==> src/rtl/muldiv_pkg.sv <==
// Shared definitions for the iterative multiply/divide unit.
//   op encodings, FSM state type, divide-by-zero LO value and op-decode helpers.
package muldiv_pkg;

  localparam logic [1:0] OP_MULT  = 2'b00;
  localparam logic [1:0] OP_MULTU = 2'b01;
  localparam logic [1:0] OP_DIV   = 2'b10;
  localparam logic [1:0] OP_DIVU  = 2'b11;

  typedef enum logic [1:0] {
    ST_IDLE = 2'b00,
    ST_CALC = 2'b01,
    ST_FIX  = 2'b10
  } state_t;

  localparam logic [31:0] DIVZERO_LO = 32'hFFFFFFFF;

  function automatic logic op_is_div(input logic [1:0] o);
    return (o == OP_DIV) || (o == OP_DIVU);
  endfunction

  function automatic logic op_is_signed(input logic [1:0] o);
    return (o == OP_MULT) || (o == OP_DIV);
  endfunction

endpackage

==> src/rtl/muldiv_unit.sv <==
// Iterative MULT/MULTU/DIV/DIVU unit with architectural HI/LO registers.
// Each operation takes 34 cycles: IDLE accept, 32 CALC bit-steps, 1 FIX cycle.
// Ports:
//   clock, reset       - rising-edge clock, asynchronous active-high reset
//   a, b               - rs/rt operands (multiplicand/dividend, multiplier/divisor)
//   op                 - 00 MULT, 01 MULTU, 10 DIV, 11 DIVU
//   start              - operation request, sampled only in IDLE
//   hi_we, lo_we, wdata- MTHI/MTLO writes, honoured only in IDLE
//   busy               - operation in flight (front-end stall)
//   done, divzero      - one-cycle pulses when HI/LO receive a result
//   hi, lo             - HI/LO register outputs
module muldiv_unit
  import muldiv_pkg::*;
#(
  parameter int unsigned WIDTH = 32
) (
  input  logic             clock,
  input  logic             reset,
  input  logic [WIDTH-1:0] a,
  input  logic [WIDTH-1:0] b,
  input  logic [1:0]       op,
  input  logic             start,
  input  logic             hi_we,
  input  logic             lo_we,
  input  logic [WIDTH-1:0] wdata,
  output logic             busy,
  output logic             done,
  output logic             divzero,
  output logic [WIDTH-1:0] hi,
  output logic [WIDTH-1:0] lo
);

  localparam int unsigned W2       = 2 * WIDTH;
  localparam logic [4:0]  CNT_LAST = 5'(WIDTH - 1);

  state_t           state;
  logic [4:0]       cnt;
  logic [1:0]       op_q;
  logic             sign_a;
  logic             sign_b;
  logic [WIDTH-1:0] mcand;   // multiplicand magnitude or divisor magnitude
  logic [W2-1:0]    prod;    // {acc, multiplier} or {remainder, quotient}

  logic             is_div;
  logic             start_signed;
  logic [WIDTH:0]   add_x;
  logic [WIDTH:0]   add_y;
  logic             add_cin;
  logic [WIDTH:0]   add_sum;
  logic [W2-1:0]    neg_in;
  logic [W2-1:0]    neg_out;
  logic [WIDTH-1:0] a_mag;
  logic [WIDTH-1:0] b_mag;
  logic [W2-1:0]    mul_res;
  logic [WIDTH-1:0] quo;
  logic [WIDTH-1:0] rem;
  logic             dz;

  // The single adder and single negator are idle in some states, so they are
  // borrowed there: in IDLE the adder forms -b and the negator forms -a for the
  // operand magnitudes; in FIX the adder negates the remainder while the
  // negator handles the product or the quotient.
  always_comb begin
    is_div       = op_is_div(op_q);
    start_signed = op_is_signed(op);
    add_x        = '0;
    add_y        = '0;
    add_cin      = 1'b0;
    case (state)
      ST_IDLE: begin
        add_x   = {1'b0, ~b};
        add_cin = 1'b1;
      end
      ST_CALC: begin
        if (is_div) begin
          // trial subtract of the divisor from {remainder, next dividend bit}
          add_x   = prod[W2-1:WIDTH-1];
          add_y   = {1'b1, ~mcand};
          add_cin = 1'b1;
        end else begin
          add_x = {1'b0, prod[W2-1:WIDTH]};
          add_y = {1'b0, mcand};
        end
      end
      ST_FIX: begin
        add_x   = {1'b0, ~prod[W2-1:WIDTH]};
        add_cin = 1'b1;
      end
      default: begin
        add_x = '0;
      end
    endcase
    add_sum = add_x + add_y + {{WIDTH{1'b0}}, add_cin};

    if (state == ST_IDLE) begin
      neg_in = {{WIDTH{1'b0}}, a};
    end else if (is_div) begin
      neg_in = {{WIDTH{1'b0}}, prod[WIDTH-1:0]};
    end else begin
      neg_in = prod;
    end
    neg_out = (~neg_in) + {{(W2-1){1'b0}}, 1'b1};

    a_mag   = (start_signed && a[WIDTH-1]) ? neg_out[WIDTH-1:0] : a;
    b_mag   = (start_signed && b[WIDTH-1]) ? add_sum[WIDTH-1:0] : b;
    mul_res = (sign_a ^ sign_b) ? neg_out : prod;
    quo     = (sign_a ^ sign_b) ? neg_out[WIDTH-1:0] : prod[WIDTH-1:0];
    // With a zero divisor every trial subtract succeeds, so the remainder half
    // simply collects |a|; sign correction then restores the original a in HI.
    rem     = sign_a ? add_sum[WIDTH-1:0] : prod[W2-1:WIDTH];
    dz      = is_div && (mcand == '0);
  end

  assign busy = (state != ST_IDLE);

  always_ff @(posedge clock or posedge reset) begin
    if (reset) begin
      state   <= ST_IDLE;
      cnt     <= '0;
      op_q    <= OP_MULT;
      sign_a  <= 1'b0;
      sign_b  <= 1'b0;
      mcand   <= '0;
      prod    <= '0;
      hi      <= '0;
      lo      <= '0;
      done    <= 1'b0;
      divzero <= 1'b0;
    end else begin
      done    <= 1'b0;
      divzero <= 1'b0;
      case (state)
        ST_IDLE: begin
          if (hi_we) hi <= wdata;
          if (lo_we) lo <= wdata;
          if (start) begin
            op_q   <= op;
            sign_a <= start_signed & a[WIDTH-1];
            sign_b <= start_signed & b[WIDTH-1];
            cnt    <= '0;
            state  <= ST_CALC;
            if (op_is_div(op)) begin
              mcand <= b_mag;
              prod  <= {{WIDTH{1'b0}}, a_mag};
            end else begin
              mcand <= a_mag;
              prod  <= {{WIDTH{1'b0}}, b_mag};
            end
          end
        end
        ST_CALC: begin
          if (is_div) begin
            if (!add_sum[WIDTH]) begin
              prod <= {add_sum[WIDTH-1:0], prod[WIDTH-2:0], 1'b1};
            end else begin
              prod <= {prod[W2-2:0], 1'b0};
            end
          end else begin
            if (prod[0]) begin
              prod <= {add_sum, prod[WIDTH-1:1]};
            end else begin
              prod <= {1'b0, prod[W2-1:1]};
            end
          end
          cnt <= cnt + 5'd1;
          if (cnt == CNT_LAST) state <= ST_FIX;
        end
        ST_FIX: begin
          if (is_div) begin
            hi <= rem;
            lo <= dz ? DIVZERO_LO[WIDTH-1:0] : quo;
          end else begin
            hi <= mul_res[W2-1:WIDTH];
            lo <= mul_res[WIDTH-1:0];
          end
          done    <= 1'b1;
          divzero <= dz;
          state   <= ST_IDLE;
        end
        default: begin
          state <= ST_IDLE;
        end
      endcase
    end
  end

endmodule

==> config.mk <==
export PLATFORM = asap7
export DESIGN_NAME = muldiv_unit
export DESIGN_NICKNAME = d
export VERILOG_FILES = /design/src/rtl/muldiv_pkg.sv /design/src/rtl/muldiv_unit.sv
export SDC_FILE = /design/constraint.sdc
export NUM_CORES = 1
export LEC_CHECK = 0
export BUFFER_PORTS_ARGS = -buffer_cell BUFx2_ASAP7_75t_R
export CORE_MARGIN = 1
export CORE_UTILIZATION = 50
export CORNER = BC
export CTS_BUF_LIST = BUFx2_ASAP7_75t_R BUFx4_ASAP7_75t_R BUFx8_ASAP7_75t_R
export DETAILED_ROUTE_END_ITERATION = 10
export GPL_ROUTABILITY_DRIVEN = 0
export PLACE_DENSITY = 0.7
export SYNTH_ARGS = -nofsm -noshare
export SYNTH_HDL_FRONTEND = slang
export SYNTH_SLANG_ARGS = --single-unit
==> constraint.sdc <==
# times in ps, capacitances in fF
create_clock -name clock -period 910 [get_ports clock]
set_input_delay 182 -clock clock [delete_from_list [all_inputs] [get_ports clock]]
set_output_delay 182 -clock clock [all_outputs]
set_load 0.5 [all_outputs]
==> impl_metrics.toml, run 1 <==
[clocking]
postCtsResizedCells = 0
cts.sinks = 172
hold_buffers = 0
cts_buffers = 17
post-cts-setup-buffer-count = 0
cts-htree-levels = 4
cts_tree = "done"
cts-root-buf = "BUFx8"
clock_path_buffers = 2
clock_latency_ps = 58
path_clk_slew_ps = 16

[synthesis]
synthCells = 2804
synth_ff_type = "DFFASRHQNx1"
syn_area_um2 = 323.1
async_flop_share_pct = 100.0
avgSynthCellArea_um2 = 0.1152
ys_ff_latch = 172
synth-seq-area-share_pct = 20.18
synth.distinct_cells = 51
yosys_warnings = 1

[timing]
fin_skew_ps = 8.081
min_period_over_period_pct = 76.09
clock.fmax_ghz = 1.444
slew_violations = 0
setup_violations = 0
relSlewSlack_pct = 17.17
hold_viol = 0
fin_setup_tns_ps = 0
rsz0062_at_grt = "no"
period_needed_ps = 692.5
tightest_slew_ps = 265.1

[finish]
syn2layout_area_growth_pct = 4.847
register_area_um2 = 65.20
fill_cells = 3436
multi_input_area_um2 = 227.5
antenna_cells = 0
drive_above_1_share_pct = 33.38
final_nets = 3034

[flow_run]
maxCapViolCount = 0

[drt]
via_count = 29130
routed_wl_um = 10420
route.detailed.drc = 0
wl_per_cell_um = 3.281
drtIter0Drc = 912
drtAntennaViolNets = 0
dr.pass1.iters = 7
viasPerCell = 9.174

[floorplanning]
die_area_um2 = 751.9
die-height_um = 27.42
io_pins = 170
initial_utilization_pct = 50.70
core-area_um2 = 637.3
die_x_um = 27.42
fp-row-count = 93

[placed_design]
dp_hpwl_um = 7579
port_buffers = 169

[worst_hold_path]
hold_class = "flop to flop"

[critical_path]
rrSetupSlack_ps = 218
worstPathArrival_ps = 741
cp_max_fo = 71
crit_path_start_kind = "flop"
cp.required_ps = 958
crit_type = "flop to flop"
setup.worst_path.end_class = "flop"

[global_route]
grt_pass1_wl_um = 14930
grt_usage_pct = 15.99
grt_max_degree = 124
grt_pass1_vias = 24300
grt_overflow_total = 0

[outcome]
status = "completed"
==> logic make-up after synthesis <==
family	Yosys count	synth area share, %
and+or+nand+nor	994	28.22
other	1	0.01354
AOI/OAI and AO/OA	1024	35.52
adders and majority gates	5	0.2482
buffers and inverters	479	9.404
xor gates and xnor gates	129	6.417
DFF	172	20.18
==> final timing paths <==
kind                            end  depth (start not counted)  startpoint
hold / removal             mcand[3]                          1    mcand[3]
min in group asynchronous      done                          2       reset
setup reg to reg           prod[50]                         15    state[0]
setup / recovery           prod[50]                         15    state[0]
max in group asynchronous  prod[43]                          3       reset
hold reg to reg            mcand[3]                          1    mcand[3]
==> registers in the layout, indices dropped and copies added (netlist names) <==
register  cells
prod         64
hi           32
lo           32
mcand        32
cnt           5
state         2
divzero       1
done          1
op_q          1
sign_a        1
sign_b        1
==> placed cells by master, fill, tap and decap left out, types with 14 or more instances in the layout <==
cell	count
OR2x2	46
AND5x1	24
TIEHIx1	172
AND3x1	138
OA21x2	168
NOR3x1	14
AO32x1	41
OAI21x1	51
AO22x1	15
OA22x2	38
INVx1	215
OR4x1	16
XNOR2x2	79
BUFx8	17
AND2x2	150
AOI211x1	17
NOR2x1	152
OR3x1	123
AND4x1	38
NAND3x1	17
NAND2x1	260
AOI21x1	86
AO21x1	340
XOR2x2	47
DFFASRHQNx1	172
BUFx3	21
AO211x2	14
AO221x1	33
BUFx2	169
OA211x2	174
==> Yosys cell counts (all sizes together) (40+ instances only) <==
| cell type | number | area share, % |
|---|---|---|
| AO21 | 340 | 9.2 |
| NAND2 | 261 | 7.1 |
| BUF | 259 | 6.4 |
| INV | 220 | 3.0 |
| OA211 | 174 | 6.3 |
| DFFASRHQN | 172 | 20 |
| OA21 | 168 | 5.3 |
| AND2 | 152 | 4.2 |
| NOR2 | 152 | 4.1 |
| AND3 | 140 | 3.8 |
| OR3 | 123 | 3.3 |
| AOI21 | 86 | 3.1 |
| XNOR2 | 81 | 4.0 |
| OAI21 | 51 | 1.8 |
| XOR2 | 48 | 2.4 |
| OR2 | 46 | 1.2 |
| AO32 | 41 | 1.5 |
| AND4 | 40 | 1.3 |
==> cell type report <==
cell class                      instances  share of cell area (%)
Sequential cell                       172                   19.25
Multi-Input combinational cell       2152                   67.16
Tie cell                              172                   2.221
Tap cell                              233                   2.006
Inverter                              220                   2.871
Timing Repair Buffer                  194                   4.403
Clock buffer                           17                  0.8780
Clock inverter                         15                   1.209
==> critical path, cell delays in order, from the launching register on <==
cell	delay, ps
DFFASRHQNx1	46
INVx2	53
AND2x2	43
BUFx6f	29
BUFx16f	33
AO21x1	55
XNOR2x2	35
OR2x2	22
OR2x2	18
OR2x2	18
OA22x2	20
OA211x2	32
OA21x2	24
XOR2x1	83
NOR3x1	35
OR3x1	26
==> metrics by stage <==
stage	std cells	utilization, %	area [µm²]	setup slack, ps	hold slack (ps)
2_1_floorplan	2975	-	330.6	215.1	40.68
3_3_place_gp	3142	52.00	331.4	192.0	45.41
3_5_place_dp	3142	52.00	331.4	186.0	45.09
4_1_cts	3174	53.10	338.4	239.2	45.18
5_1_grt	3175	53.15	338.8	210.7	46.88
6_report	3175	53.15	338.8	217.5	45.06
==> layer usage <==
| metal | routed length, µm | part of all wire, % | global-route usage (%) |
|---|---|---|---|
| M7 | 16 | 0.15 | 0.2142 |
| M6 | 8 | 0.077 | 0 |
| M5 | 318 | 3.1 | 3.778 |
| M4 | 1805 | 17 | 6.726 |
| M3 | 4970 | 48 | 31.41 |
| M2 | 3299 | 32 | 36.18 |
Power of run 1 is left out: the tool's default activity adds up to more than one toggle a clock period on the data nets, which glitch-free logic cannot reach.
==> run 2, diff against run 1 <==
PLACE_DENSITY = 0.73   (was 0.7)
clock period = 590 ps   (was 910 ps; I/O delays follow)
==> impl_metrics.toml, run 2 (synthesis results as in run 1) <==
[outcome]
status = "completed"

[critical_path]
crit_type = "primary input to flop"
worstPathCellList = "BUFx2 -> NAND2x1 -> OA211x2 -> AO21x1 -> FAx1 -> INVx1 -> FAx1 -> INVx1 -> AO211x2 -> AO32x1 -> OA22x2 -> OA211x2 -> OA33x2 -> OAI21x1 -> AO211x2 -> OA211x2 -> OA21x2 -> XNOR2x2 -> BUFx3 -> AND3x1 -> OR4x1"
cp.required_ps = 636
setup.worst_path.end_class = "flop"
path_common_cell = "OA211x2"
crit_path_start_kind = "primary input"
crit_slowest_cell = "XNOR2x2"
worstPathArrival_ps = 600
cp_max_fo = 17
cpPeakStageDelay_ps = 45

[finish]
drive_above_1_share_pct = 33.85
final_nets = 3056
largest_reg_flops = 64
antenna_cells = 0
layout_common_cells = "340 x AO21x1, 260 x NAND2x1, 215 x INVx1, 174 x OA211x2"
postLayoutCoreUtil_pct = 53.34
syn2layout_area_growth_pct = 5.203
final-instance-count-excl-fill = 3196
top_register = "prod"
mostFrequentLayoutCell = "AO21x1"

[global_route]
grt_max_degree = 103
grt_pass1_wl_um = 14950
grt_usage_pct = 15.98
grt_overflow_total = 0
grt_pass1_vias = 24580

[timing]
tightest_slew_ps = 229.7
slew_violations = 0
min_period_over_period_pct = 93.85
period_needed_ps = 553.7
fin_skew_ps = 5.607
relSlewSlack_pct = 28.21
hold_viol = 0
clock.fmax_ghz = 1.806
setup_violations = 0
finalWorstSetupSlack_ps = 36.31
rsz0062_at_grt = "no"

[clocking]
clock_latency_ps = 55
hold_buffers = 0
cts-root-buf = "BUFx8"
clock_path_buffers = 2
cts_buffers = 17
postCtsResizedCells = 0
cts-htree-levels = 4
cts.sinks = 172
post-cts-setup-buffer-count = 0
path_clk_slew_ps = 17
cts_tree = "done"

[drt]
dr.pass1.iters = 5
drtAntennaViolNets = 0
route.detailed.drc = 0
routed_wl_um = 10430
drtIter0Drc = 888
wl_per_cell_um = 3.263
via_count = 29390
viasPerCell = 9.196

[floorplanning]
die_area_um2 = 751.9
die_x_um = 27.42
fp-row-count = 93
initial_utilization_pct = 50.70
core-area_um2 = 637.3
io_pins = 170
die-height_um = 27.42

[placed_design]
port_buffers = 169
dp.cells = 3164
dp_hpwl_um = 7769
pre_cts_ws_ps = -3.496

[flow_run]
maxCapViolCount = 0

[worst_hold_path]
hold_class = "flop to flop"
-- run 2: final timing paths --
path,start,slack [ps],depth (start not counted),end
worst min-delay path,mcand[3],46,1,mcand[3]
worst max-delay path,b[0],36,21,prod[36]
worst max register to register,op_q[1],36,16,prod[37]
worst min register to register,mcand[3],46,1,mcand[3]
max in group asynchronous,reset,365,3,mcand[8]
min in group asynchronous,reset,99,2,lo[19]
-- run 2: routing by layer --
metal / up-vias / GRT usage (%) / routed length (µm)
M2: 15800 / 36.44 / 3129
M5: 10 / 4.158 / 395
M6: 0 / 0.4924 / 18
M7: - / 0 / 0
M3: 3180 / 30.88 / 4878
M4: 329 / 6.559 / 2008
M1: 10070 / - / -
-- run 2: through the flow --
step | hold WS, ps | TNS (ps) | instance area (µm²)
CTS | 45.29 | 0 | 339.6
floorplan | 40.68 | -395.9 | 333.3
global placement | 44.04 | -7.505 | 334.0
finish | 45.66 | 0 | 339.9
detailed placement | 45.09 | -15.00 | 334.0
global route | 46.28 | 0 | 339.9
-- run 2: worst max-delay path: cells and delay by family --
| kind | cells | cell delay [ps] |
|---|---|---|
| simple gates | 3 | 42 |
| xor+xnor | 1 | 45 |
| fa+ha+maj | 2 | 45 |
| compound gates | 11 | 265 |
| buf+inv | 4 | 71 |
-- run 2: area by class of cell --
| type | instances | area, µm² |
|---|---|---|
| clock buffers | 20 | 3.499 |
| clock inverters | 11 | 2.041 |
| fillers | 3389 | 297.4 |
| inverters | 220 | 9.725 |
| multi-input cells | 2152 | 227.6 |
| flip-flops and latches | 172 | 65.20 |
| well taps | 233 | 6.794 |
| tie cells | 172 | 7.523 |
| repair buffers | 216 | 17.54 |
Power of run 2 is left out for the same reason.
==> run 3, diff against run 2 <==
clock period = 455 ps   (was 590 ps; I/O delays follow)
==> impl_metrics.toml, run 3 (synthesis results as in run 1) <==
[floorplanning]
die_area_um2 = 751.9
core-area_um2 = 637.3
initial_utilization_pct = 50.70
die_x_um = 27.42
io_pins = 170
die-height_um = 27.42
fp-row-count = 93

[outcome]
violations = "setup timing"
status = "finished, violations left"

[critical_path]
worstPathArrival_ps = 575
worstPathCellList = "BUFx6f -> BUFx10 -> AND2x4 -> AOI21x1 -> BUFx3 -> AOI21x1 -> MAJx2 -> AND2x2 -> AO22x1 -> AND4x1 -> AO211x2 -> OA211x2 -> OA21x2 -> XOR2x1 -> BUFx3 -> BUFx6f -> OR3x1 -> NAND3x1"
setup.worst_path.end_class = "flop"
cpPeakStageDelay_ps = 52
cp.required_ps = 495
crit_slowest_cell = "AND2x4"
cp_max_fo = 89
crit_type = "flop to flop"
crit_path_start_kind = "flop"

[flow_run]
maxCapViolCount = 0

[finish]
final_area_um2 = 369.0
top_register = "prod"
drive_above_1_share_pct = 40.30
layout_common_cells = "329 x AO21x1, 284 x BUFx3, 255 x NAND2x1, 212 x INVx1, 174 x OA211x2"
final_nets = 3335
mostFrequentLayoutCell = "AO21x1"
antenna_cells = 0
syn2layout_area_growth_pct = 14.20
final-instance-count-excl-fill = 3476
largest_reg_flops = 64

[clocking]
clock_path_buffers = 2
clock_latency_ps = 57
path_clk_slew_ps = 18
cts-root-buf = "BUFx8"
cts.sinks = 172
cts_buffers = 17
cts_tree = "done"
cts-htree-levels = 4

[global_route]
grt_overflow_total = 0
grt_pass1_wl_um = 15690
grt_max_degree = 90
grt_pass1_vias = 25970
grt_usage_pct = 16.82

[timing]
rsz0062_at_grt = "yes"
finalWorstSetupSlack_ps = -80.79
fin_setup_tns_ps = -4287
hold_viol = 0
fin_skew_ps = 6.140
relSlewSlack_pct = 15.45
period_needed_ps = 535.8
slew_violations = 0
tightest_slew_ps = 270.5
min_period_over_period_pct = 117.8
setup_violations = 92
clock.fmax_ghz = 1.866

[drt]
via_count = 30880
wl_per_cell_um = 3.165
dr.pass1.iters = 6
drtIter0Drc = 909
route.detailed.drc = 0
drtAntennaViolNets = 0
routed_wl_um = 11000
viasPerCell = 8.883

[placed_design]
dpl_cell_area_um2 = 355.4
port_buffers = 169
dp.cells = 3402
dp_hpwl_um = 8280

[worst_hold_path]
hold_class = "flop to flop"
[run 3: changes by cell type in the layout (fill, tap and decap cells not counted), moves of 6 or more]
cell,before,now
BUFx12f,0,6
AO21x2,0,11
AND2x4,3,9
BUFx3,31,284
AO21x1,340,329
BUFx6f,15,28
[run 3: stage by stage]
step	hold WS, ps	utilization [%]	setup WS [ps]
2_1_floorplan	40.67	-	-154.0
3_3_place_gp	44.36	55.76	-102.7
3_5_place_dp	44.51	55.76	-110.0
4_1_cts	44.71	57.37	-46.95
5_1_grt	45.84	57.90	-64.20
6_report	44.64	57.90	-80.79
[run 3: final timing paths]
check / cells past startpoint / endpoint / startpoint / slack [ps]
worst min-delay path: 1 / mcand[3] / mcand[3] / 45
worst max-delay path: 18 / prod[48] / op_q[1] / -81
worst min register to register: 1 / mcand[3] / mcand[3] / 45
worst max register to register: 18 / prod[48] / op_q[1] / -81
max in group asynchronous: 3 / lo[28] / reset / 270
min in group asynchronous: 2 / lo[15] / reset / 50
[run 3: worst max-delay path: cells and delay by family (launching register included)]
kind                     cells  cell delay, ps
AND/OR/NAND/NOR              5             124
AO/OA/AOI/OAI                6             118
buffers and inverters        5              93
flip-flops                   1              47
adder cells (fa/ha/maj)      1              28
XOR/XNOR                     1              22
[run 3: area by class of cell]
class	instances	area, µm²
Fill cell	3312	268.3
Clock buffer	17	2.974
Clock inverter	15	3.951
Timing Repair Buffer	493	43.87
Multi-Input combinational cell	2154	228.9
Sequential cell	172	65.20
Tap cell	233	6.794
Inverter	220	9.769
Tie cell	172	7.523
[run 3: what timing repair did]
action / in CTS / in global routing
setup endpoints to repair: 89 / 100
hold buffers: 0 / 0
pin swaps: 36 / 64
setup buffers: 16 / 22
gates resized for setup: 32 / 35
cloned: 5 / 0
endpoints found under the hold margin: 0 / 0
[run 3: layer usage]
metal	track usage [%]	wire, µm	vias to the layer above
M7	0.1478	10	-
M6	0.6647	54	2
M5	5.087	501	27
M4	7.484	2246	436
M3	32.40	5076	3605
M2	37.06	3109	16180
M1	-	-	10630
Power of run 3 is left out for the same reason.
